This design was run with modified .lib files in place of the original ASAP7 PDK's. Gate delays, capacitances and power were changed (see the excerpt below), so these are not the results of the original ASAP7. The PDK's .lef, .gds and wire RC files are unchanged.

===== src/rtl/pulse_sched_pkg.sv =====
// Shared state encoding and default field widths for the pulse scheduler.
package pulse_sched_pkg;

   localparam int unsigned CNT_W_DEF = 5;
   localparam int unsigned BST_W_DEF = 4;

   typedef logic [1:0] state_t;

   localparam state_t StIdle = 2'd0;
   localparam state_t StLoad = 2'd1;
   localparam state_t StRun  = 2'd2;
   localparam state_t StDone = 2'd3;

endpackage


===== src/rtl/pulse_core.sv =====
// Phase counter and registered pulse output for one burst.
module pulse_core #(
   parameter int unsigned CNT_W = 5
) (
   input  logic             clk,
   input  logic             reset,
   input  logic             start,
   input  logic             run,
   input  logic             last,
   input  logic [CNT_W-1:0] high,
   input  logic [CNT_W-1:0] per,
   output logic             wrap,
   output logic             dout
);

   logic [CNT_W-1:0] phase_q, phase_d, phase_inc;
   logic             dout_q, dout_d;

   assign phase_inc = phase_q + CNT_W'(1);
   assign wrap      = run && (phase_q == per);
   assign dout      = dout_q;

   // Next phase and next output level; dout_d reflects the phase the next cycle will hold.
   always_comb begin
      phase_d = phase_q;
      dout_d  = 1'b0;
      if (start) begin
         phase_d = '0;
         dout_d  = (high != '0);
      end else if (run) begin
         if (wrap) begin
            phase_d = '0;
            // The final wrap hands over to DONE, where the output is forced low.
            dout_d  = !last && (high != '0);
         end else begin
            phase_d = phase_inc;
            dout_d  = (phase_inc < high);
         end
      end
   end

   // Phase and output registers.
   always_ff @(posedge clk or negedge reset) begin
      if (!reset) begin
         phase_q <= '0;
         dout_q  <= 1'b0;
      end else begin
         phase_q <= phase_d;
         dout_q  <= dout_d;
      end
   end

endmodule


===== src/rtl/pulse_sched.sv =====
// Two-requester round-robin burst pulse scheduler.
module pulse_sched
   import pulse_sched_pkg::*;
#(
   parameter int unsigned CNT_W = CNT_W_DEF,
   parameter int unsigned BST_W = BST_W_DEF
) (
   input  logic             clk,
   input  logic             reset,
   input  logic [1:0]       req,
   input  logic [CNT_W-1:0] high0,
   input  logic [CNT_W-1:0] high1,
   input  logic [CNT_W-1:0] per0,
   input  logic [CNT_W-1:0] per1,
   input  logic [BST_W-1:0] bst0,
   input  logic [BST_W-1:0] bst1,
   output logic [1:0]       gnt,
   output logic             busy,
   output logic [1:0]       done,
   output logic             dout
);

   state_t           state_q, state_d;
   logic [1:0]       gnt_q, gnt_d;
   logic [1:0]       done_q, done_d;
   logic             gidx_q, gidx_d;
   logic             rr_q, rr_d;      // 1: requester 1 wins a tie
   logic [CNT_W-1:0] high_q, high_d;
   logic [CNT_W-1:0] per_q, per_d;
   logic [BST_W-1:0] bst_q, bst_d;
   logic [BST_W-1:0] bcnt_q, bcnt_d;
   logic             win;
   logic             req_g;
   logic             wrap;

   assign req_g = req[gidx_q];
   assign gnt   = gnt_q;
   assign done  = done_q;
   assign busy  = (state_q != StIdle);

   // Arbitration, FSM sequencing, burst counting and config capture.
   always_comb begin
      state_d = state_q;
      gnt_d   = gnt_q;
      done_d  = '0;
      gidx_d  = gidx_q;
      rr_d    = rr_q;
      high_d  = high_q;
      per_d   = per_q;
      bst_d   = bst_q;
      bcnt_d  = bcnt_q;
      win     = 1'b0;
      case (state_q)
         StIdle: begin
            if (|req) begin
               win     = (req == 2'b11) ? rr_q : req[1];
               gidx_d  = win;
               gnt_d   = win ? 2'b10 : 2'b01;
               high_d  = win ? high1 : high0;
               per_d   = win ? per1 : per0;
               bst_d   = win ? bst1 : bst0;
               state_d = StLoad;
            end
         end
         StLoad: begin
            if (!req_g) begin
               state_d = StIdle;
               gnt_d   = '0;
               rr_d    = ~gidx_q;
            end else begin
               bcnt_d  = bst_q;
               state_d = StRun;
            end
         end
         StRun: begin
            if (!req_g) begin
               state_d = StIdle;
               gnt_d   = '0;
               rr_d    = ~gidx_q;
            end else if (wrap) begin
               if (bcnt_q == '0) begin
                  state_d = StDone;
                  done_d  = gnt_q;
               end else begin
                  bcnt_d = bcnt_q - BST_W'(1);
               end
            end
         end
         StDone: begin
            state_d = StIdle;
            gnt_d   = '0;
            rr_d    = ~gidx_q;
         end
         default: state_d = StIdle;
      endcase
   end

   // Scheduler state registers.
   always_ff @(posedge clk or negedge reset) begin
      if (!reset) begin
         state_q <= StIdle;
         gnt_q   <= '0;
         done_q  <= '0;
         gidx_q  <= 1'b0;
         rr_q    <= 1'b0;
         high_q  <= '0;
         per_q   <= '0;
         bst_q   <= '0;
         bcnt_q  <= '0;
      end else begin
         state_q <= state_d;
         gnt_q   <= gnt_d;
         done_q  <= done_d;
         gidx_q  <= gidx_d;
         rr_q    <= rr_d;
         high_q  <= high_d;
         per_q   <= per_d;
         bst_q   <= bst_d;
         bcnt_q  <= bcnt_d;
      end
   end

   pulse_core #(
      .CNT_W (CNT_W)
   ) u_core (
      .clk   (clk),
      .reset (reset),
      .start ((state_q == StLoad) && req_g),
      .run   ((state_q == StRun) && req_g),
      .last  (bcnt_q == '0),
      .high  (high_q),
      .per   (per_q),
      .wrap  (wrap),
      .dout  (dout)
   );

endmodule


===== config.mk =====
export PLATFORM = asap7
export DESIGN_NAME = pulse_sched
export DESIGN_NICKNAME = d
export VERILOG_FILES = /design/src/rtl/pulse_sched_pkg.sv /design/src/rtl/pulse_core.sv /design/src/rtl/pulse_sched.sv
export SDC_FILE = /design/constraint.sdc
export NUM_CORES = 1
export LEC_CHECK = 0
export BUFFER_PORTS_ARGS = -buffer_cell BUFx2_ASAP7_75t_R
export CAP_MARGIN = 20
export CORE_MARGIN = 1
export CORE_UTILIZATION = 51
export CORNER = WC
export DETAILED_ROUTE_END_ITERATION = 6
export PLACE_DENSITY_LB_ADDON = 0.3
export SETUP_SLACK_MARGIN = 40.0
export SYNTH_ARGS = -nofsm -noshare
export SYNTH_HDL_FRONTEND = slang
export SYNTH_SLANG_ARGS = --single-unit
export WC_NLDM_LIB_FILES = /design/modified/asap7sc7p5t_AO_RVT_SS_nldm_211120.lib /design/modified/asap7sc7p5t_INVBUF_RVT_SS_nldm_220122.lib /design/modified/asap7sc7p5t_OA_RVT_SS_nldm_211120.lib /design/modified/asap7sc7p5t_SIMPLE_RVT_SS_nldm_211120.lib /design/modified/asap7sc7p5t_SEQ_RVT_SS_nldm_220123.lib

===== constraint.sdc =====
# times in ps, capacitances in fF
create_clock -name clk -period 230 [get_ports clk]
set_clock_uncertainty 5 [all_clocks]
set_input_delay 11.5 -clock clk [delete_from_list [all_inputs] [get_ports clk]]
set_output_delay 11.5 -clock clk [all_outputs]
set_load 0.5 [all_outputs]

===== asap7_excerpts/config.mk =====
# Some lines of asap7/config.mk
# A value set with ?= is a default, which the design's own settings replace.
export DONT_USE_CELLS          = *x1p*_ASAP7* *xp*_ASAP7*
export DONT_USE_CELLS          += SDF* ICG*
export IO_PLACER_H             ?= M4
export IO_PLACER_V             ?= M5
export MIN_ROUTING_LAYER       ?= M2
export MIN_CLK_ROUTING_LAYER   ?= M4
export MAX_ROUTING_LAYER       ?= M7

===== asap7_excerpts/tech.lef =====
# Some lines of asap7/lef/asap7_tech_1x_201209.lef
LAYER M2
  TYPE ROUTING ;
  DIRECTION HORIZONTAL ;
  WIDTH 0.018 ;
  PITCH 0.045 0.036 ;
END M2
LAYER M3
  TYPE ROUTING ;
  DIRECTION VERTICAL ;
  PITCH 0.036 ;
  WIDTH 0.018 ;
END M3
LAYER M4
  TYPE ROUTING ;
  DIRECTION HORIZONTAL ;
  PITCH 0.048 ;
  WIDTH 0.024 ;
END M4
LAYER M5
  TYPE ROUTING ;
  DIRECTION VERTICAL ;
  PITCH 0.048 ;
  WIDTH 0.024 ;
END M5
LAYER M6
  TYPE ROUTING ;
  DIRECTION HORIZONTAL ;
  PITCH 0.064 ;
  WIDTH 0.032 ;
END M6
LAYER M7
  TYPE ROUTING ;
  DIRECTION VERTICAL ;
  PITCH 0.064 ;
  WIDTH 0.032 ;
  TYPE ROUTING ;
  DIRECTION VERTICAL ;
END M7
# Some lines of asap7/lef/asap7sc7p5t_28_R_1x_220121a.lef
SITE asap7sc7p5t
  CLASS CORE ;
  SIZE 0.054 BY 0.270 ;
END asap7sc7p5t

===== asap7_excerpts/setRC.tcl =====
# Some lines of asap7/setRC.tcl
# Resistance in kohm and capacitance in fF, per um of wire. Final timing uses extracted values instead.
set_layer_rc -layer M2 -resistance 4.62311E-02 -capacitance 1.84542E-01
set_layer_rc -layer M3 -resistance 3.63251E-02 -capacitance 1.53955E-01
set_layer_rc -layer M4 -resistance 2.03083E-02 -capacitance 1.89434E-01
set_layer_rc -layer M5 -resistance 1.93005E-02 -capacitance 1.71593E-01
set_layer_rc -layer M6 -resistance 1.18619E-02 -capacitance 1.76146E-01
set_layer_rc -layer M7 -resistance 1.25311E-02 -capacitance 1.47030E-01
set_wire_rc -signal -resistance 3.23151E-02 -capacitance 1.73323E-01
set_wire_rc -clock -resistance 5.13971E-02 -capacitance 1.44549E-01

===== asap7_excerpts/modified/cells.lib =====
/* Modified .lib (not the original ASAP7 values) */
/* Excerpt of the modified library that the flow read. Cells: for some kinds of gate, the type with
   the most instances after synthesis of the first run. Some cells of the worst setup path after
   layout of the first run are included. Some of that path's arcs have their delay table, with only
   the index points near the path's slews and loads. Of an arc's conditions, only those that set its
   delay on the path are kept. The other tables are samples, cut to their first index points. All
   files have the units and conditions of the first. Everything else is left out. */
/* /design/modified/asap7sc7p5t_AO_RVT_SS_nldm_211120.lib (modified) */
library (asap7sc7p5t_AO_RVT_SS_nldm_211120) {
  delay_model : table_lookup;
  capacitive_load_unit (1,ff);
  leakage_power_unit : "1pW";
  time_unit : "1ps";
  voltage_unit : "1V";
  nom_voltage : 0.63;
  lu_table_template (delay_template_7x7_x1) {
    variable_1 : input_net_transition;
    variable_2 : total_output_net_capacitance;
  }
  power_lut_template (power_template_7x7_x1) {
    variable_1 : input_transition_time;
    variable_2 : total_output_net_capacitance;
  }
  cell (AO221x1_ASAP7_75t_R) {
    area : 0.1458;
    leakage_power () {
      value : 3928.2;
    }
    pin (Y) {
      direction : output;
      function : "(A1 * A2) + (B1 * B2) + (C)";
      internal_power () {
        related_pin : "C";
        when : "(!A1 * !A2 * !B1 * !B2)";
        rise_power (power_template_7x7_x1) {
          index_1 ("5, 10");
          index_2 ("0.72, 1.44, 2.88");
          values ( \
            "0.0506485, 0.052396, 0.0539623", \
            "0.0498442, 0.0516352, 0.0532604" \
          );
        }
      }
    }
    pin (A1) {
      direction : input;
      capacitance : 0.314752;
    }
    pin (A2) {
      direction : input;
      capacitance : 0.291361;
    }
    pin (B1) {
      direction : input;
      capacitance : 0.348232;
    }
    pin (B2) {
      direction : input;
      capacitance : 0.324764;
    }
    pin (C) {
      direction : input;
      capacitance : 0.322484;
    }
  }
  cell (AO32x1_ASAP7_75t_R) {
    area : 0.11664;
    pin (Y) {
      direction : output;
      function : "(A1 * A2 * A3) + (B1 * B2)";
      timing () {
        related_pin : "B2";
        timing_sense : positive_unate;
        timing_type : combinational;
        when : "(A1 * A2 * !A3 * B1)";
        cell_rise (delay_template_7x7_x1) {
          index_1 ("10, 20");
          index_2 ("0.72, 1.44");
          values ( \
            "17.0167, 20.0724", \
            "18.2596, 21.3188" \
          );
        }
      }
    }
    pin (A1) {
      direction : input;
      capacitance : 0.336224;
    }
    pin (A2) {
      direction : input;
      capacitance : 0.275655;
    }
    pin (A3) {
      direction : input;
      capacitance : 0.310431;
    }
    pin (B1) {
      direction : input;
      capacitance : 0.299082;
    }
    pin (B2) {
      direction : input;
      capacitance : 0.268628;
    }
  }
}
/* /design/modified/asap7sc7p5t_INVBUF_RVT_SS_nldm_220122.lib (modified) */
library (asap7sc7p5t_INVBUF_RVT_SS_nldm_211120) {
  lu_table_template (delay_template_7x7_x1) {
    variable_1 : input_net_transition;
    variable_2 : total_output_net_capacitance;
  }
  cell (BUFx2_ASAP7_75t_R) {
    area : 0.0729;
    leakage_power () {
      value : 2923.15;
    }
    pin (Y) {
      direction : output;
      function : "A";
      timing () {
        related_pin : "A";
        timing_sense : positive_unate;
        timing_type : combinational;
        cell_rise (delay_template_7x7_x1) {
          index_1 ("5, 10");
          index_2 ("1.44, 2.88");
          values ( \
            "23.6749, 28.8137", \
            "25.5151, 30.6768" \
          );
        }
      }
    }
    pin (A) {
      direction : input;
      capacitance : 0.38494;
    }
  }
  cell (INVx1_ASAP7_75t_R) {
    area : 0.04374;
    leakage_power () {
      value : 1060.74;
    }
    pin (Y) {
      direction : output;
      function : "!A";
      timing () {
        related_pin : "A";
        timing_sense : negative_unate;
        timing_type : combinational;
        cell_rise (delay_template_7x7_x1) {
          index_1 ("5, 10");
          index_2 ("0.72, 1.44, 2.88");
          values ( \
            "5.36546, 7.89658, 12.8945", \
            "6.32097, 8.86955, 13.8732" \
          );
        }
      }
    }
    pin (A) {
      direction : input;
      capacitance : 0.457225;
    }
  }
}
/* /design/modified/asap7sc7p5t_OA_RVT_SS_nldm_211120.lib (modified) */
library (asap7sc7p5t_OA_RVT_SS_nldm_211120) {
  lu_table_template (delay_template_7x7_x1) {
    variable_1 : input_net_transition;
    variable_2 : total_output_net_capacitance;
  }
  cell (OAI21x1_ASAP7_75t_R) {
    area : 0.11664;
    leakage_power () {
      value : 4333.91;
    }
    pin (Y) {
      direction : output;
      function : "(!A1 * !A2) + (!B)";
      timing () {
        related_pin : "A1";
        timing_sense : negative_unate;
        timing_type : combinational;
        cell_rise (delay_template_7x7_x1) {
          index_1 ("5, 10");
          index_2 ("0.72, 1.44");
          values ( \
            "8.6139, 11.2793", \
            "9.41805, 12.0708" \
          );
        }
      }
    }
    pin (A1) {
      direction : input;
      capacitance : 0.802027;
    }
    pin (A2) {
      direction : input;
      capacitance : 0.682006;
    }
    pin (B) {
      direction : input;
      capacitance : 0.910697;
    }
  }
}
/* /design/modified/asap7sc7p5t_SIMPLE_RVT_SS_nldm_211120.lib (modified) */
library (asap7sc7p5t_SIMPLE_RVT_SS_nldm_211120) {
  lu_table_template (delay_template_7x7_x1) {
    variable_1 : input_net_transition;
    variable_2 : total_output_net_capacitance;
  }
  power_lut_template (power_template_7x7_x1) {
    variable_1 : input_transition_time;
    variable_2 : total_output_net_capacitance;
  }
  cell (AND3x1_ASAP7_75t_R) {
    area : 0.08748;
    leakage_power () {
      value : 3467.94;
    }
    pin (Y) {
      direction : output;
      function : "(A * B * C)";
      timing () {
        related_pin : "A";
        timing_sense : positive_unate;
        timing_type : combinational;
        cell_rise (delay_template_7x7_x1) {
          index_1 ("5, 10, 20");
          index_2 ("0.72, 1.44");
          values ( \
            "21.6832, 25.6277", \
            "22.5017, 26.4229", \
            "24.3778, 28.3106" \
          );
        }
      }
    }
    pin (A) {
      direction : input;
      capacitance : 0.532208;
    }
    pin (B) {
      direction : input;
      capacitance : 0.495799;
    }
    pin (C) {
      direction : input;
      capacitance : 0.495033;
    }
  }
  cell (MAJx2_ASAP7_75t_R) {
    area : 0.13122;
    leakage_power () {
      value : 4493.39;
    }
    pin (Y) {
      direction : output;
      function : "(A * B) + (A * C) + (B * C)";
      timing () {
        related_pin : "A";
        timing_sense : positive_unate;
        timing_type : combinational;
        cell_rise (delay_template_7x7_x1) {
          index_1 ("5, 10, 20");
          index_2 ("1.44, 2.88, 5.76");
          values ( \
            "29.8074, 35.3435, 44.9305", \
            "31.2413, 36.762, 46.3606", \
            "34.2465, 39.7551, 49.3355" \
          );
        }
      }
    }
    pin (A) {
      direction : input;
      capacitance : 0.400234;
    }
    pin (B) {
      direction : input;
      capacitance : 0.753286;
    }
    pin (C) {
      direction : input;
      capacitance : 0.635487;
    }
  }
  cell (NAND2x1_ASAP7_75t_R) {
    area : 0.08748;
    leakage_power () {
      value : 2539.55;
    }
    pin (Y) {
      direction : output;
      function : "(!A) + (!B)";
      timing () {
        related_pin : "A";
        timing_sense : negative_unate;
        timing_type : combinational;
        cell_rise (delay_template_7x7_x1) {
          index_1 ("5, 10, 20");
          index_2 ("0.72, 1.44, 2.88");
          values ( \
            "11.926, 15.7076, 23.1114", \
            "13.236, 17.05, 24.4845", \
            "16.0545, 19.8454, 27.2802" \
          );
        }
      }
    }
    pin (A) {
      direction : input;
      capacitance : 0.850907;
    }
    pin (B) {
      direction : input;
      capacitance : 0.850488;
    }
  }
  cell (NOR2x1_ASAP7_75t_R) {
    area : 0.08748;
    leakage_power () {
      value : 3935.86;
    }
    pin (Y) {
      direction : output;
      function : "(!A * !B)";
      timing () {
        related_pin : "B";
        timing_sense : negative_unate;
        timing_type : combinational;
        cell_rise (delay_template_7x7_x1) {
          index_1 ("10, 20, 40");
          index_2 ("0.72, 1.44");
          values ( \
            "11.2013, 15.1576", \
            "13.7065, 17.6351", \
            "17.0094, 22.2954" \
          );
        }
      }
      internal_power () {
        related_pin : "B";
        rise_power (power_template_7x7_x1) {
          index_1 ("5, 10");
          index_2 ("0.72, 1.44, 2.88");
          values ( \
            "0.118182, 0.119902, 0.120846", \
            "0.115013, 0.117076, 0.118802" \
          );
        }
      }
    }
    pin (A) {
      direction : input;
      capacitance : 0.723958;
    }
    pin (B) {
      direction : input;
      capacitance : 0.735854;
    }
  }
  cell (OR3x1_ASAP7_75t_R) {
    area : 0.08748;
    leakage_power () {
      value : 2139.1;
    }
    pin (Y) {
      direction : output;
      function : "(A) + (B) + (C)";
      timing () {
        related_pin : "C";
        timing_sense : positive_unate;
        timing_type : combinational;
        cell_fall (delay_template_7x7_x1) {
          index_1 ("20, 40, 80, 160");
          index_2 ("0.72, 1.44, 2.88");
          values ( \
            "23.6078, 26.4235, 31.028", \
            "25.4804, 28.2927, 32.8815", \
            "28.4894, 31.4118, 36.1122", \
            "32.6173, 35.7404, 40.6811" \
          );
        }
      }
    }
    pin (A) {
      direction : input;
      capacitance : 0.46131;
    }
    pin (B) {
      direction : input;
      capacitance : 0.429159;
    }
    pin (C) {
      direction : input;
      capacitance : 0.429596;
    }
  }
  cell (TIEHIx1_ASAP7_75t_R) {
    area : 0.04374;
    leakage_power () {
      value : 2.26833;
    }
    pin (H) {
      direction : output;
      function : "1";
    }
  }
  cell (XNOR2x2_ASAP7_75t_R) {
    area : 0.16038;
    leakage_power () {
      value : 9315.09;
    }
    pin (Y) {
      direction : output;
      function : "(A * B) + (!A * !B)";
      timing () {
        related_pin : "A";
        timing_sense : negative_unate;
        timing_type : combinational;
        when : "!B";
        cell_fall (delay_template_7x7_x1) {
          index_1 ("10, 20");
          index_2 ("1.44, 2.88");
          values ( \
            "50.4208, 55.7778", \
            "53.7228, 59.0707" \
          );
        }
      }
    }
    pin (A) {
      direction : input;
      capacitance : 0.703709;
    }
    pin (B) {
      direction : input;
      capacitance : 0.669857;
    }
  }
}
/* /design/modified/asap7sc7p5t_SEQ_RVT_SS_nldm_220123.lib (modified) */
library (asap7sc7p5t_SEQ_RVT_SS_nldm_220123) {
  lu_table_template (delay_template_7x7) {
    variable_1 : input_net_transition;
    variable_2 : total_output_net_capacitance;
  }
  power_lut_template (passive_power_template_7x1) {
    variable_1 : input_transition_time;
  }
  cell (DFFASRHQNx1_ASAP7_75t_R) {
    area : 0.37908;
    leakage_power () {
      value : 6206.8;
    }
    pin (QN) {
      direction : output;
      function : "IQN";
      timing () {
        related_pin : "CLK";
        timing_sense : non_unate;
        timing_type : rising_edge;
        cell_fall (delay_template_7x7) {
          index_1 ("40, 80, 160");
          index_2 ("2.88, 5.76");
          values ( \
            "67.4813, 79.3892", \
            "73.892, 85.8122", \
            "82.9748, 94.8967" \
          );
        }
      }
    }
    pin (CLK) {
      direction : input;
      capacitance : 0.433982;
      internal_power () {
        when : "(!D * !RESETN * !SETN * !QN)";
        rise_power (passive_power_template_7x1) {
          index_1 ("5, 10");
          values ( \
            "0.2059, 0.204375" \
          );
        }
      }
    }
    pin (D) {
      direction : input;
      capacitance : 0.527811;
    }
    pin (RESETN) {
      direction : input;
      capacitance : 0.704025;
    }
    pin (SETN) {
      direction : input;
      capacitance : 1.02641;
    }
    ff (IQN,IQNN) {
      clear : "!SETN";
      clocked_on : "CLK";
      next_state : "!D";
      preset : "!RESETN";
    }
  }
}

(results with the modified .lib)
## After elaboration in Yosys (flattened, before gate mapping)

Index checks and enable logic that the tools add are counted.

| storage, ports and cells | value |
|---|---|
| flip-flop bits (word level) | 32 |
| bits in latches | 0 |
| bits in writable memories | 0 |
| memory bits (read-only) | 0 |
| output and inout port bits | 6 |
| memories | 0 |

| operators by class | value |
|---|---|
| $add $sub $neg | 2 |
| multipliers | 0 |
| div/mod/pow operators | 0 |
| magnitude comparators | 2 |
| equal/unequal tests | 13 |
| shift operators | 0 |
| mux-type cells | 33 |
| bitwise gates (word level) | 1 |
| reductions and logical operators | 19 |

Operator list:

| operator | number |
|---|---|
| two-way mux 5 bit | 5 |
| two-way mux 2 bit | 12 |
| two-way mux 4 bit | 5 |
| != test 2 bit, second input constant | 5 |
| one-hot mux 2 bit (4 select lines) | 1 |
| one-hot mux 4 bit (2 select lines) | 1 |
| nonzero test 2 bit | 4 |
| two-way mux 1 bit | 7 |
| == test 2 bit, second input constant | 3 |
| != test 3 x 2 -> 1 bit, second input constant | 2 |
| one-hot mux 2 bit (3 select lines) | 1 |
| AND reduction 2 bit | 3 |
| adder 5 x 1 -> 5 bit, second input constant | 1 |
| == test 5 bit | 1 |
| less-than comparator 5 bit | 1 |
| AND reduction 5 bit | 1 |
| nonzero test 5 bit | 1 |
| logical AND 1 bit | 4 |
| logical NOT 4 bit | 1 |
| OR reduction 2 bit | 2 |
| subtractor 4 x 1 -> 4 bit, second input constant | 1 |
| AND reduction 3 bit | 1 |
| == test 2 x 1 -> 1 bit, second input constant | 1 |
| logical NOT 2 bit | 1 |
| other kinds (5) | 5 |

## Longest topological paths before layout

Gate-level depths: netlist of the first run.

| logic depth | value |
|---|---|
| word-level depth | 7 |
| depth in mapped cells | 9 |

## Hierarchy

A second synthesis of the first run with hierarchy kept.

| second synthesis, totals | value |
|---|---|
| cells, all modules | 249 |
| area total of the unflattened synthesis | 32.572 sq um |

Modules (own cells, without submodules):

| module | instances | cells an instance | area an instance (sq um) | sequential area each (sq um) |
|---|---|---|---|---|
| pulse_sched | 1 | 170 | 22.409 | 9.856 |
| pulse_core | 1 | 79 | 10.162 | 2.274 |

## Least setup slack after synthesis of the first run

Ideal clock, no wire load.

| timing | value |
|---|---|
| path kind | register to register |
| from | reg u_core.phase_q[3] |
| to | reg u_core.dout_q (netlist: u_core.dout) |
| library setup time | 18.8 ps |
| data arrival time | 232.8 ps |
| required time | 206.2 ps |
| slack | -26.6 ps |
| stages on the path, launching flop included | 8 |
| buffers on the path | 2 |
| clock period less this slack | 256.6 ps |
| cell sequence | DFFASRHQNx1 > XNOR2x2 > AND5x2 > AO21x1 > BUFx6f > AO32x1 > AO21x1 > BUFx6f |

| between the ends | value |
|---|---|
| cells in the longest elaborated chain, start to end | 5 |
| elaborated cells on any way between the ends | 7 |
| classes of those cells | add/sub: 1; order compare: 1; eq/ne: 1; mux: 3; reduce/logical: 1 |

RTL lines:

| item | RTL line | RTL |
|---|---|---|
| start: declaration | pulse_core.sv:16 | `logic [CNT_W-1:0] phase_q, phase_d, phase_inc;` |
| start signal: assignment | pulse_core.sv:48 | `phase_q <= phase_d;` |
| adder 5 x 1 -> 5 bit / == test 5 bit (equally long branches) | pulse_core.sv:19, pulse_core.sv:20 |  |
| less-than comparator 5 bit / logical AND 1 bit (equally long branches) | pulse_core.sv:37, pulse_core.sv:20 |  |
| two-way mux 1 bit * | pulse_core.sv:31 | `if (wrap) begin` |
| two-way mux 1 bit * | pulse_core.sv:30 | `end else if (run) begin` |
| two-way mux 1 bit * | pulse_core.sv:27 | `if (start) begin` |
| net u_core.dout_d | pulse_core.sv:17 | `logic dout_q, dout_d;` |
| end signal: assignment | pulse_core.sv:49 | `dout_q <= dout_d;` |
| end: declaration | pulse_core.sv:17 |  |

The timed path passes the listed nets; every way through them passes the cells marked *.
A chain may end at the register's enable or synchronous reset.

## Worst setup path after layout of the first run

| timing | value |
|---|---|
| from | reg u_core.phase_q[0] |
| to | reg u_core.dout_q (netlist: u_core.dout) |

| between the ends | value |
|---|---|
| cells in the longest elaborated chain, start to end | 5 |
| elaborated cells on any way between the ends | 7 |
| classes of those cells | add/sub: 1; order compare: 1; eq/ne: 1; mux: 3; reduce/logical: 1 |

RTL lines:

| item | RTL line |
|---|---|
| adder 5 x 1 -> 5 bit / == test 5 bit (equally long branches) | pulse_core.sv:19, pulse_core.sv:20 |
| less-than comparator 5 bit / logical AND 1 bit (equally long branches) | pulse_core.sv:37, pulse_core.sv:20 |
| two-way mux 1 bit * | pulse_core.sv:31 |
| two-way mux 1 bit * | pulse_core.sv:30 |
| two-way mux 1 bit * | pulse_core.sv:27 |

Every way passes the cells marked *; elsewhere a longest branch is shown, timed or not.

## Cells and area after synthesis of the first run, for the excerpt's cell types

Instances and area:

| cell type | number | area (sq um) |
|---|---|---|
| DFFASRHQNx1 | 32 | 12.131 |
| NOR2x1 | 21 | 1.837 |
| BUFx2 | 20 | 1.458 |
| INVx1 | 18 | 0.787 |
| AO221x1 | 15 | 2.187 |
| NAND2x1 | 11 | 0.962 |
| OAI21x1 | 7 | 0.816 |
| AND3x1 | 6 | 0.525 |
| XNOR2x2 | 5 | 0.802 |
| AO32x1 | 3 | 0.350 |
| OR3x1 | 3 | 0.262 |
| MAJx2 | 2 | 0.262 |
| TIEHIx1 | 1 | 0.044 |
| other types (20) | 54 | 6.576 |
| all cells | 198 | 29.000 |

## Worst setup path after layout of the first run, arc by arc

With extracted wires. A load is pins plus wire; the timer also models wire resistance, so a delay can differ from the table's value at that load.

| launch | value |
|---|---|
| path kind | register to register |
| launch clock arrival | 72.1 ps |

Arcs:

| cell type | pins | transitions | input wire delay (ps) | slew at the input (ps) | output load (fF) | cell delay (ps) | output arrival (ps) |
|---|---|---|---|---|---|---|---|
| DFFASRHQNx1 | CLK -> QN | rise -> fall | 0.0 | 50.1 | 5.39 | 79.2 | 151.3 |
| OR3x1 | C -> Y | fall -> fall | 0.5 | 50.2 | 1.52 | 29.3 | 181.2 |
| NOR2x1 | B -> Y | fall -> rise | 0.1 | 14.0 | 0.84 | 12.8 | 194.1 |
| XNOR2x2 | A -> Y | rise -> fall | 0.1 | 16.3 | 2.57 | 56.6 | 250.8 |
| NOR2x1 | B -> Y | fall -> rise | 0.2 | 23.8 | 0.41 | 12.5 | 263.5 |
| AO32x1 | B2 -> Y | rise -> rise | 0.0 | 14.8 | 0.41 | 16.3 | 279.8 |
| AO21x1 | B -> Y | rise -> rise | 0.0 | 8.5 | 0.81 | 10.7 | 290.6 |

| end of the path | value |
|---|---|
| data arrival time | 290.7 ps |
| required time | 279.4 ps |
| slack | -11.3 ps |

(results with the modified .lib)
==> impl_metrics.py, run 1 <==
metrics = {
    "outcome": {
        "outcome": "finished with violations",
        "violations": "setup timing",
    },
    "synthesis": {
        "synth_seq_cells": 32,
        "ys_warn_count": 1,
        "yosys_most_used_dff": "DFFASRHQNx1",
        "synth-async-reset-ratio_pct": 100,
        "yosysSeqAreaShare_pct": 41.8,
        "synthesis.instances": 198,
        "syn_avg_cell_area_um2": 0.146,
        "ys_types": 33,
        "synth_top_area_share_pct": 41.8,
        "synth_largest_area_cell": "DFFASRHQNx1",
        "ys_top_cells_by_area": "DFFASRHQNx1 42%, AO221x1 7.5%, NOR2x1 6.3%",
        "syn-cell-area_um2": 29.0,
    },
    "floorplanning": {
        "chipWidth_um": 9.54,
        "die_area_um2": 91.0,
        "rows": 27,
        "initial_utilization_pct": 53.0,
        "io_pins": 38,
        "die_h_um": 9.54,
        "core-area_um2": 54.7,
    },
    "cts": {
        "clk_pin_slew_ps": 50,
        "cts_root_buffer": "BUFx2",
        "clk_latency_ps": 72,
        "clockBufferDepth": 2,
        "cts_tree": "done",
        "cts_buffers": 5,
        "cts.htree.levels": 2,
        "cts.sinks": 32,
    },
    "placement": {
        "dpl_cell_area_um2": 32.4,
        "numPortBuffers": 37,
        "place.gp.congestion": 0.531,
        "hpwl_um": 375,
    },
    "pwr": {
        "vdd_drop_max_mv": 4.30,
        "pwr-share-comb_pct": 49.0,
        "p_leak_nw": 723,
        "p_sw_share_pct": 41.5,
        "powerDensity_nw_per_um2": 15700,
        "switchingPower_mw": 0.253,
        "pwr-share-clk_pct": 10.3,
        "pwr-share-seq_pct": 40.6,
        "power_mw": 0.609,
        "p_int_mw": 0.355,
    },
    "global_route": {
        "grt_pass1_vias": 2227,
        "grt_usage_pct": 9.39,
        "grt_max_degree": 18,
        "grt.overflow.total": 0,
        "grt_first_pass_wirelength_um": 1060,
    },
    "route": {
        "top_layer": "M5",
        "wl_m3_um": 335,
        "drc": 0,
        "drtPass1Iterations": 4,
        "via_per_inst": 6.34,
        "vias": 2347,
        "wl_m2_um": 216,
        "detail-route-antenna-nets": 0,
        "drtIter0Drc": 72,
        "wl_per_cell_um": 1.77,
        "routed_wirelength_um": 655,
        "wl_m4_um": 80,
    },
    "flow_run": {
        "maxCapViolCount": 0,
    },
    "sta": {
        "setup_tns_ps": -17.2,
        "setup_slack_ps": -11.3,
        "worstMarginPinSlew_ps": 101,
        "hold_viol": 0,
        "rsz0062_at_grt": "yes",
        "period_minus_slack_ps": 241,
        "setup_viol": 2,
        "drv_slew": 0,
        "post-route-period-util_pct": 105,
        "relSlewSlack_pct": 68.4,
        "hold_ws_ps": 5.30,
        "max_clock_freq_mhz": 4140,
    },
    "layout": {
        "fin_area_um2": 38.9,
        "final_nets": 347,
        "layout-drive-gt1-share_pct": 47.2,
        "antennaDiodeCount": 0,
        "syn_to_final_growth_pct": 34.0,
        "filler_cell_count": 220,
        "final_util_pct": 71.0,
    },
    "setup_path": {
        "crit_type": "flop to flop",
        "worst_setup_path_start_kind": "flop",
        "timing.critical_path.to_type": "flop",
        "required_ps": 279,
        "worstPathMaxFanout": 7,
        "crit_arrival_ps": 291,
    },
    "hold_path": {
        "hold_path_class": "input port to flop",
    },
}
[final timing paths]
kind / from / to / slack, ps / cells after the start
min: high0[2] / high_q[2] / 5 / 4
max: u_core.phase_q[0] / u_core.dout / -11 / 6
min reg2reg: gnt[0] / done[0] / 41 / 2
min in group asynchronous: reset / gnt[1] / 9 / 4
max reg2reg: u_core.phase_q[0] / u_core.dout / -11 / 6
max in group asynchronous: reset / per_q[2] / 160 / 4
[sequential cells by signal, summed over array words and instances, names as in the netlist]
| register | flops |
|---|---|
| u_core.dout | 1 |
| gnt | 2 |
| gidx_q | 1 |
| per_q | 5 |
| bst_q | 4 |
| u_core.phase_q | 5 |
| high_q | 5 |
| done | 2 |
| bcnt_q | 4 |
| rr_q | 1 |
| state_q | 2 |
[final cells by class]
| cell class | count | area [um^2] | area share [%] |
|---|---|---|---|
| tie cells | 32 | 1.40 | 3.60 |
| flip-flops and latches | 32 | 12.1 | 31.2 |
| multi-input cells | 114 | 13.3 | 34.1 |
| clock buffers | 6 | 0.481 | 1.24 |
| well taps | 54 | 1.57 | 4.05 |
| repair buffers | 111 | 8.98 | 23.1 |
| clock inverters | 2 | 0.160 | 0.413 |
| inverters | 19 | 0.860 | 2.21 |
[layer usage]
layer	vias to the layer above	track usage (%)
M7	-	0
M6	0	0
M4	30	3.26
M5	0	2.54
M2	1259	20.1
M1	860	-
M3	198	19.8
[cells by family (layout without fill, tap and decap cells)]
logic type | Yosys count | after routing | synth area share [%]
buffers and inverters | 54 | 138 | 14.5
AOI/OAI and AO/OA | 50 | 53 | 21.3
and+or+nand+nor | 50 | 50 | 16.2
DFF | 32 | 32 | 41.8
xor gates and xnor gates | 9 | 9 | 5.13
adders and majority gates | 2 | 2 | 0.905
other | 1 | 32 | 0.151
[layout by cell type (no fill, tap or decap), types with 2 or more instances in the layout]
master	instances
AND2x2	4
AND3x1	5
AO21x1	7
AO21x2	2
AO221x1	15
AO22x1	2
AO32x1	3
AOI211x1	3
AOI21x1	5
BUFx2	103
BUFx6f	12
DFFASRHQNx1	32
INVx1	17
INVx2	3
MAJx2	2
NAND2x1	10
NAND2x2	2
NOR2x1	20
OA211x2	5
OA21x2	3
OAI21x1	7
OR3x1	3
TIEHIx1	32
XNOR2x1	3
XNOR2x2	5
[worst max-delay path, stage by stage (launching register included)]
cell and delay [ps]:
DFFASRHQNx1 79, OR3x1 29, NOR2x1 13, XNOR2x2 57, NOR2x1 13, AO32x1 16
AO21x1 11
[power groups by stage]
stage / logic, mW / registers, mW / clock network (mW)
3_5_place_dp: 0.251 / 0.250 / 0
4_1_cts: 0.285 / 0.245 / 0.0621
2_1_floorplan: 0.302 / 0.230 / 0
5_1_grt: 0.312 / 0.251 / 0.0656
6_report: 0.299 / 0.247 / 0.0630
3_3_place_gp: 0.251 / 0.249 / 0
[cells in the mapped netlist (5+ instances only)]
cell type    number
BUFx2            20
NOR2x1           21
OAI21x1           7
NAND2x1          11
AO221x1          15
INVx1            18
AND3x1            6
XNOR2x2           5
BUFx6f            7
AO21x1            8
AOI21x1           5
DFFASRHQNx1      32
[stage by stage]
stage                     std cells  setup WS [ps]
after floorplan                 229          -24.1
after global placement          292          -6.17
after detailed placement        292          -10.1
after CTS                       369          -8.20
after global routing            370          -14.4
final                           370          -11.3
[repair_timing]
item,CTS,global route
endpoints found under the setup margin,31,32
setup buffers,4,1
resized for setup,7,0
hold buffers,62,0
hold endpoints to repair,33,0
pin swaps,16,10
cloned,3,0
No activity file was read; power rests on OpenSTA's default activity.
==> run 2, diff against run 1 <==
SETUP_SLACK_MARGIN = 30.0   (was 40.0)
(results with the modified .lib)
==> impl_metrics.py, run 2 (synthesis results as in run 1) <==
metrics = {
    "sta": {
        "worstMarginPinSlew_ps": 74.1,
        "post-route-period-util_pct": 105,
        "hold_viol": 0,
        "setup_viol": 3,
        "setup_tns_ps": -15.6,
        "setup_slack_ps": -11.5,
        "rsz0062_at_grt": "yes",
        "relSlewSlack_pct": 76.9,
        "drv_slew": 0,
        "period_minus_slack_ps": 241,
        "max_clock_freq_mhz": 4140,
    },
    "cts": {
        "clk_latency_ps": 73,
        "clockBufferDepth": 2,
        "cts.sinks": 32,
        "cts_root_buffer": "BUFx2",
        "cts.htree.levels": 2,
        "cts_tree": "done",
        "clk_pin_slew_ps": 51,
        "cts_buffers": 5,
    },
    "setup_path": {
        "rr_worst_depth": 6,
        "crit_arrival_ps": 290,
        "r2r-start": "u_core.phase_q[0]",
        "rr_endpoint": "u_core.dout",
        "worst_setup_path_start_kind": "flop",
        "crit_type": "flop to flop",
        "required_ps": 278,
        "rrSetupSlack_ps": -11,
        "timing.critical_path.to_type": "flop",
        "worstPathMaxFanout": 7,
    },
    "floorplanning": {
        "chipWidth_um": 9.54,
        "die_area_um2": 91.0,
        "core-area_um2": 54.7,
        "rows": 27,
        "io_pins": 38,
        "initial_utilization_pct": 53.0,
        "die_h_um": 9.54,
    },
    "outcome": {
        "violations": "setup timing",
        "outcome": "finished with violations",
    },
    "placement": {
        "hpwl_um": 379,
        "numPortBuffers": 37,
        "placedCellCount": 294,
        "place.gp.congestion": 0.519,
    },
    "layout": {
        "antennaDiodeCount": 0,
        "final_cell_mix": "103 x BUFx2, 32 x DFFASRHQNx1, 32 x TIEHIx1",
        "syn_to_final_growth_pct": 36.1,
        "final_util_pct": 72.1,
        "filler_cell_count": 198,
        "final_nets": 349,
        "layout-drive-gt1-share_pct": 48.7,
        "reg.largest.list": "high_q (5), per_q (5), u_core.phase_q (5)",
        "stdcell_count": 372,
        "final_common_cell": "BUFx2",
    },
    "pwr": {
        "power_mw": 0.624,
        "vdd_drop_max_mv": 4.68,
        "p_leak_nw": 749,
        "powerDensity_nw_per_um2": 15800,
    },
    "global_route": {
        "grt_first_pass_wirelength_um": 1030,
        "grt_max_degree": 22,
        "grt_usage_pct": 9.20,
        "grt_pass1_vias": 2214,
        "grt.overflow.total": 0,
    },
    "hold_path": {
        "whs_path_depth": 4,
        "hp-start": "bst0[0]",
        "hold_path_class": "input port to flop",
        "min_to": "bst_q[0]",
    },
    "route": {
        "detail-route-antenna-nets": 0,
        "drc": 0,
        "drtPass1Iterations": 4,
        "wl_per_cell_um": 1.74,
        "via_per_inst": 6.30,
        "vias": 2342,
        "drtIter0Drc": 88,
        "routed_wirelength_um": 646,
    },
    "flow_run": {
        "maxCapViolCount": 0,
    },
}
==> run 2: cell count changes in the layout (fill, tap and decap cells not counted), sizes merged <==
cell / change
BUF: +2
==> run 2: final cells by class <==
| cell class | count | area [um^2] | area share (%) |
|---|---|---|---|
| Clock buffer | 6 | 0.481 | 1.22 |
| Multi-Input combinational cell | 114 | 13.5 | 34.3 |
| Inverter | 19 | 0.860 | 2.18 |
| Sequential cell | 32 | 12.1 | 30.7 |
| Tie cell | 32 | 1.40 | 3.55 |
| Tap cell | 54 | 1.57 | 3.99 |
| Timing Repair Buffer | 113 | 9.33 | 23.6 |
| Clock inverter | 2 | 0.160 | 0.406 |
==> run 2: timing repair <==
item                                   in CTS  in global routing
setup buffers                               3                  2
pin swaps                                  26                 19
gates resized for setup                    10                  5
hold buffers                               62                  0
endpoints found under the hold margin      29                  0
cloned                                      3                  0
setup endpoints to repair                  29                 32
==> run 2: power by group <==
part | internal [mW] | leakage [nW] | switching (mW) | total [mW]
clock | 0.0179 | 14.3 | 0.0456 | 0.0635
combinational | 0.155 | 623 | 0.160 | 0.315
sequential | 0.193 | 112 | 0.0523 | 0.246
total | 0.366 | 749 | 0.258 | 0.624
==> run 2: worst max-delay path by stage <==
stage | from | to | slack (ps)
after floorplan | u_core.phase_q[0] | u_core.dout | -24
after global placement | u_core.phase_q[0] | bcnt_q[0] | -7
after detailed placement | u_core.phase_q[0] | u_core.dout | -10
after CTS | u_core.phase_q[0] | u_core.dout | -10
after global routing | u_core.phase_q[0] | u_core.dout | -17
final | u_core.phase_q[0] | u_core.dout | -11
==> run 2: stage by stage <==
step / instance area [um^2] / hold slack [ps] / worst slack, ps
finish: 39.5 / 4.90 / -11.5
global route: 39.5 / 2.06 / -16.8
CTS: 39.0 / 2.06 / -9.86
detailed placement: 32.6 / 31.4 / -10.2
global placement: 32.6 / 31.4 / -6.59
floorplan: 31.0 / -9.88 / -24.2
==> run 2: metal layers <==
layer	global-route usage [%]	share of wire (%)	wire length, um
M4	3.22	13	81
M5	3.45	4.3	28
M3	19.0	52	335
M7	0	0	0
M2	19.2	31	200
M6	0	0	0
==> run 2: critical path, stage by stage (launching register included) <==
cell         delay [ps]
DFFASRHQNx1          79
OR3x1                29
NOR2x1               12
XNOR2x2              57
NOR2x1               12
AO32x1               17
AO21x1               11
==> run 3, diff against run 2 <==
CORE_UTILIZATION = 57   (was 51)
clock period = 240 ps   (was 230 ps; I/O delays follow)
(results with the modified .lib)
==> impl_metrics.py, run 3 (synthesis results as in run 1) <==
metrics = {
    "sta": {
        "max_clock_freq_mhz": 4100,
        "setup_slack_ps": -4.09,
        "hold_ws_ps": 4.97,
        "hold_viol": 0,
        "drv_slew": 0,
        "worstMarginPinSlew_ps": 92.0,
        "setup_tns_ps": -4.09,
        "rsz0062_at_grt": "yes",
        "setup_viol": 1,
        "post-route-period-util_pct": 102,
        "relSlewSlack_pct": 71.3,
        "period_minus_slack_ps": 244,
    },
    "global_route": {
        "grt_usage_pct": 10.1,
        "grt_first_pass_wirelength_um": 1070,
        "grt_max_degree": 33,
        "grt_pass1_vias": 2237,
        "grt.overflow.total": 0,
    },
    "pwr": {
        "powerDensity_nw_per_um2": 15300,
        "p_leak_nw": 737,
        "vdd_drop_max_mv": 4.28,
    },
    "layout": {
        "final_nets": 347,
        "reg.largest.list": "high_q (5), per_q (5), u_core.phase_q (5)",
        "filler_cell_count": 181,
        "final_common_cell": "BUFx2",
        "final_cell_mix": "102 x BUFx2, 32 x DFFASRHQNx1, 32 x TIEHIx1",
        "final_util_pct": 78.4,
        "layout-drive-gt1-share_pct": 48.1,
        "syn_to_final_growth_pct": 34.3,
        "antennaDiodeCount": 0,
    },
    "cts": {
        "clk_latency_ps": 73,
        "cts_tree": "done",
        "cts.htree.levels": 2,
        "cts_buffers": 5,
        "clk_pin_slew_ps": 48,
        "clockBufferDepth": 2,
        "cts.sinks": 32,
        "cts_root_buffer": "BUFx2",
    },
    "hold_path": {
        "hold_path_class": "input port to flop",
        "whs_path_depth": 4,
        "hp-start": "high0[1]",
        "min_to": "high_q[1]",
    },
    "floorplanning": {
        "core-area_um2": 49.7,
        "die_h_um": 9.13,
        "rows": 26,
        "initial_utilization_pct": 58.4,
        "io_pins": 38,
        "chipWidth_um": 9.13,
        "die_area_um2": 83.4,
    },
    "outcome": {
        "violations": "setup timing",
        "outcome": "finished with violations",
    },
    "setup_path": {
        "rrSetupSlack_ps": -4,
        "worst_setup_path_start_kind": "flop",
        "required_ps": 296,
        "rr_endpoint": "u_core.dout",
        "timing.critical_path.to_type": "flop",
        "r2r-start": "u_core.phase_q[0]",
        "crit_type": "flop to flop",
        "crit_arrival_ps": 300,
        "worstPathMaxFanout": 6,
        "rr_worst_depth": 7,
    },
    "route": {
        "wl_per_cell_um": 2.07,
        "vias": 2399,
        "drtPass1Iterations": 4,
        "routed_wirelength_um": 760,
        "drtIter0Drc": 55,
        "drc": 0,
        "via_per_inst": 6.52,
        "detail-route-antenna-nets": 0,
    },
    "flow_run": {
        "maxCapViolCount": 0,
    },
    "placement": {
        "numPortBuffers": 37,
        "place.gp.congestion": 0.514,
        "hpwl_um": 376,
    },
}
-- run 3: cell types whose count changed in the layout (fill, tap and decap cells not counted), sizes merged --
cell	before	now
INV	21	20
BUF	119	120
OA211	5	4
AOI211	3	2
-- run 3: cell type report --
| cell class | instances | area [um^2] | area share (%) |
|---|---|---|---|
| Sequential cell | 32 | 12.1 | 31.1 |
| Clock inverter | 1 | 0.0583 | 0.150 |
| Inverter | 19 | 0.889 | 2.28 |
| Tap cell | 52 | 1.52 | 3.89 |
| Clock buffer | 7 | 0.598 | 1.54 |
| Tie cell | 32 | 1.40 | 3.59 |
| Timing Repair Buffer | 113 | 9.40 | 24.1 |
| Multi-Input combinational cell | 112 | 12.9 | 33.2 |
-- run 3: how the worst max path moves through the flow --
stage / from / end / slack [ps] / depth (start not counted)
4_1_cts: u_core.phase_q[0] / u_core.dout / -2 / 7
3_5_place_dp: u_core.phase_q[0] / bcnt_q[0] / -2 / 5
3_3_place_gp: u_core.phase_q[0] / bcnt_q[0] / 3 / 5
5_1_grt: u_core.phase_q[0] / u_core.dout / -10 / 6
6_report: u_core.phase_q[0] / u_core.dout / -4 / 7
2_1_floorplan: u_core.phase_q[0] / u_core.dout / -14 / 8
-- run 3: metrics by stage --
step           instance area (um^2)  cells  power [mW]  setup slack, ps
6_report                       38.9    368       0.597            -4.09
5_1_grt                        38.9    368       0.615            -9.57
4_1_cts                        38.1    364       0.560            -2.47
3_5_place_dp                   32.1    289       0.478            -1.63
3_3_place_gp                   32.1    289       0.475             2.85
2_1_floorplan                  30.9    229       0.503            -14.2
-- run 3: where the power goes --
group / switching, mW / internal (mW)
combinational: 0.156 / 0.143
clock: 0.0424 / 0.0192
sequential: 0.0514 / 0.185
-- run 3: worst max-delay path: stages (launching register included) --
cell,delay (ps)
DFFASRHQNx1,63
BUFx6f,33
OR3x1,25
NOR2x1,12
XNOR2x2,56
NOR2x1,12
AO32x1,17
AO21x1,10
-- run 3: timing repair --
action / in CTS / in global routing
resized for setup: 5 / 9
pin swaps: 21 / 21
gates cloned: 1 / 1
hold endpoints to repair: 50 / 0
hold buffers: 61 / 0
endpoints found under the setup margin: 13 / 32
setup buffers: 5 / 3
-- run 3: metal layers --
layer | GRT usage, % | routed length, um | up-vias
M5 | 4.40 | 38 | 0
M4 | 2.59 | 98 | 36
M3 | 21.7 | 409 | 256
M7 | 0 | 0 | -
M6 | 0 | 0 | 0
M2 | 20.2 | 213 | 1255
M1 | - | - | 852
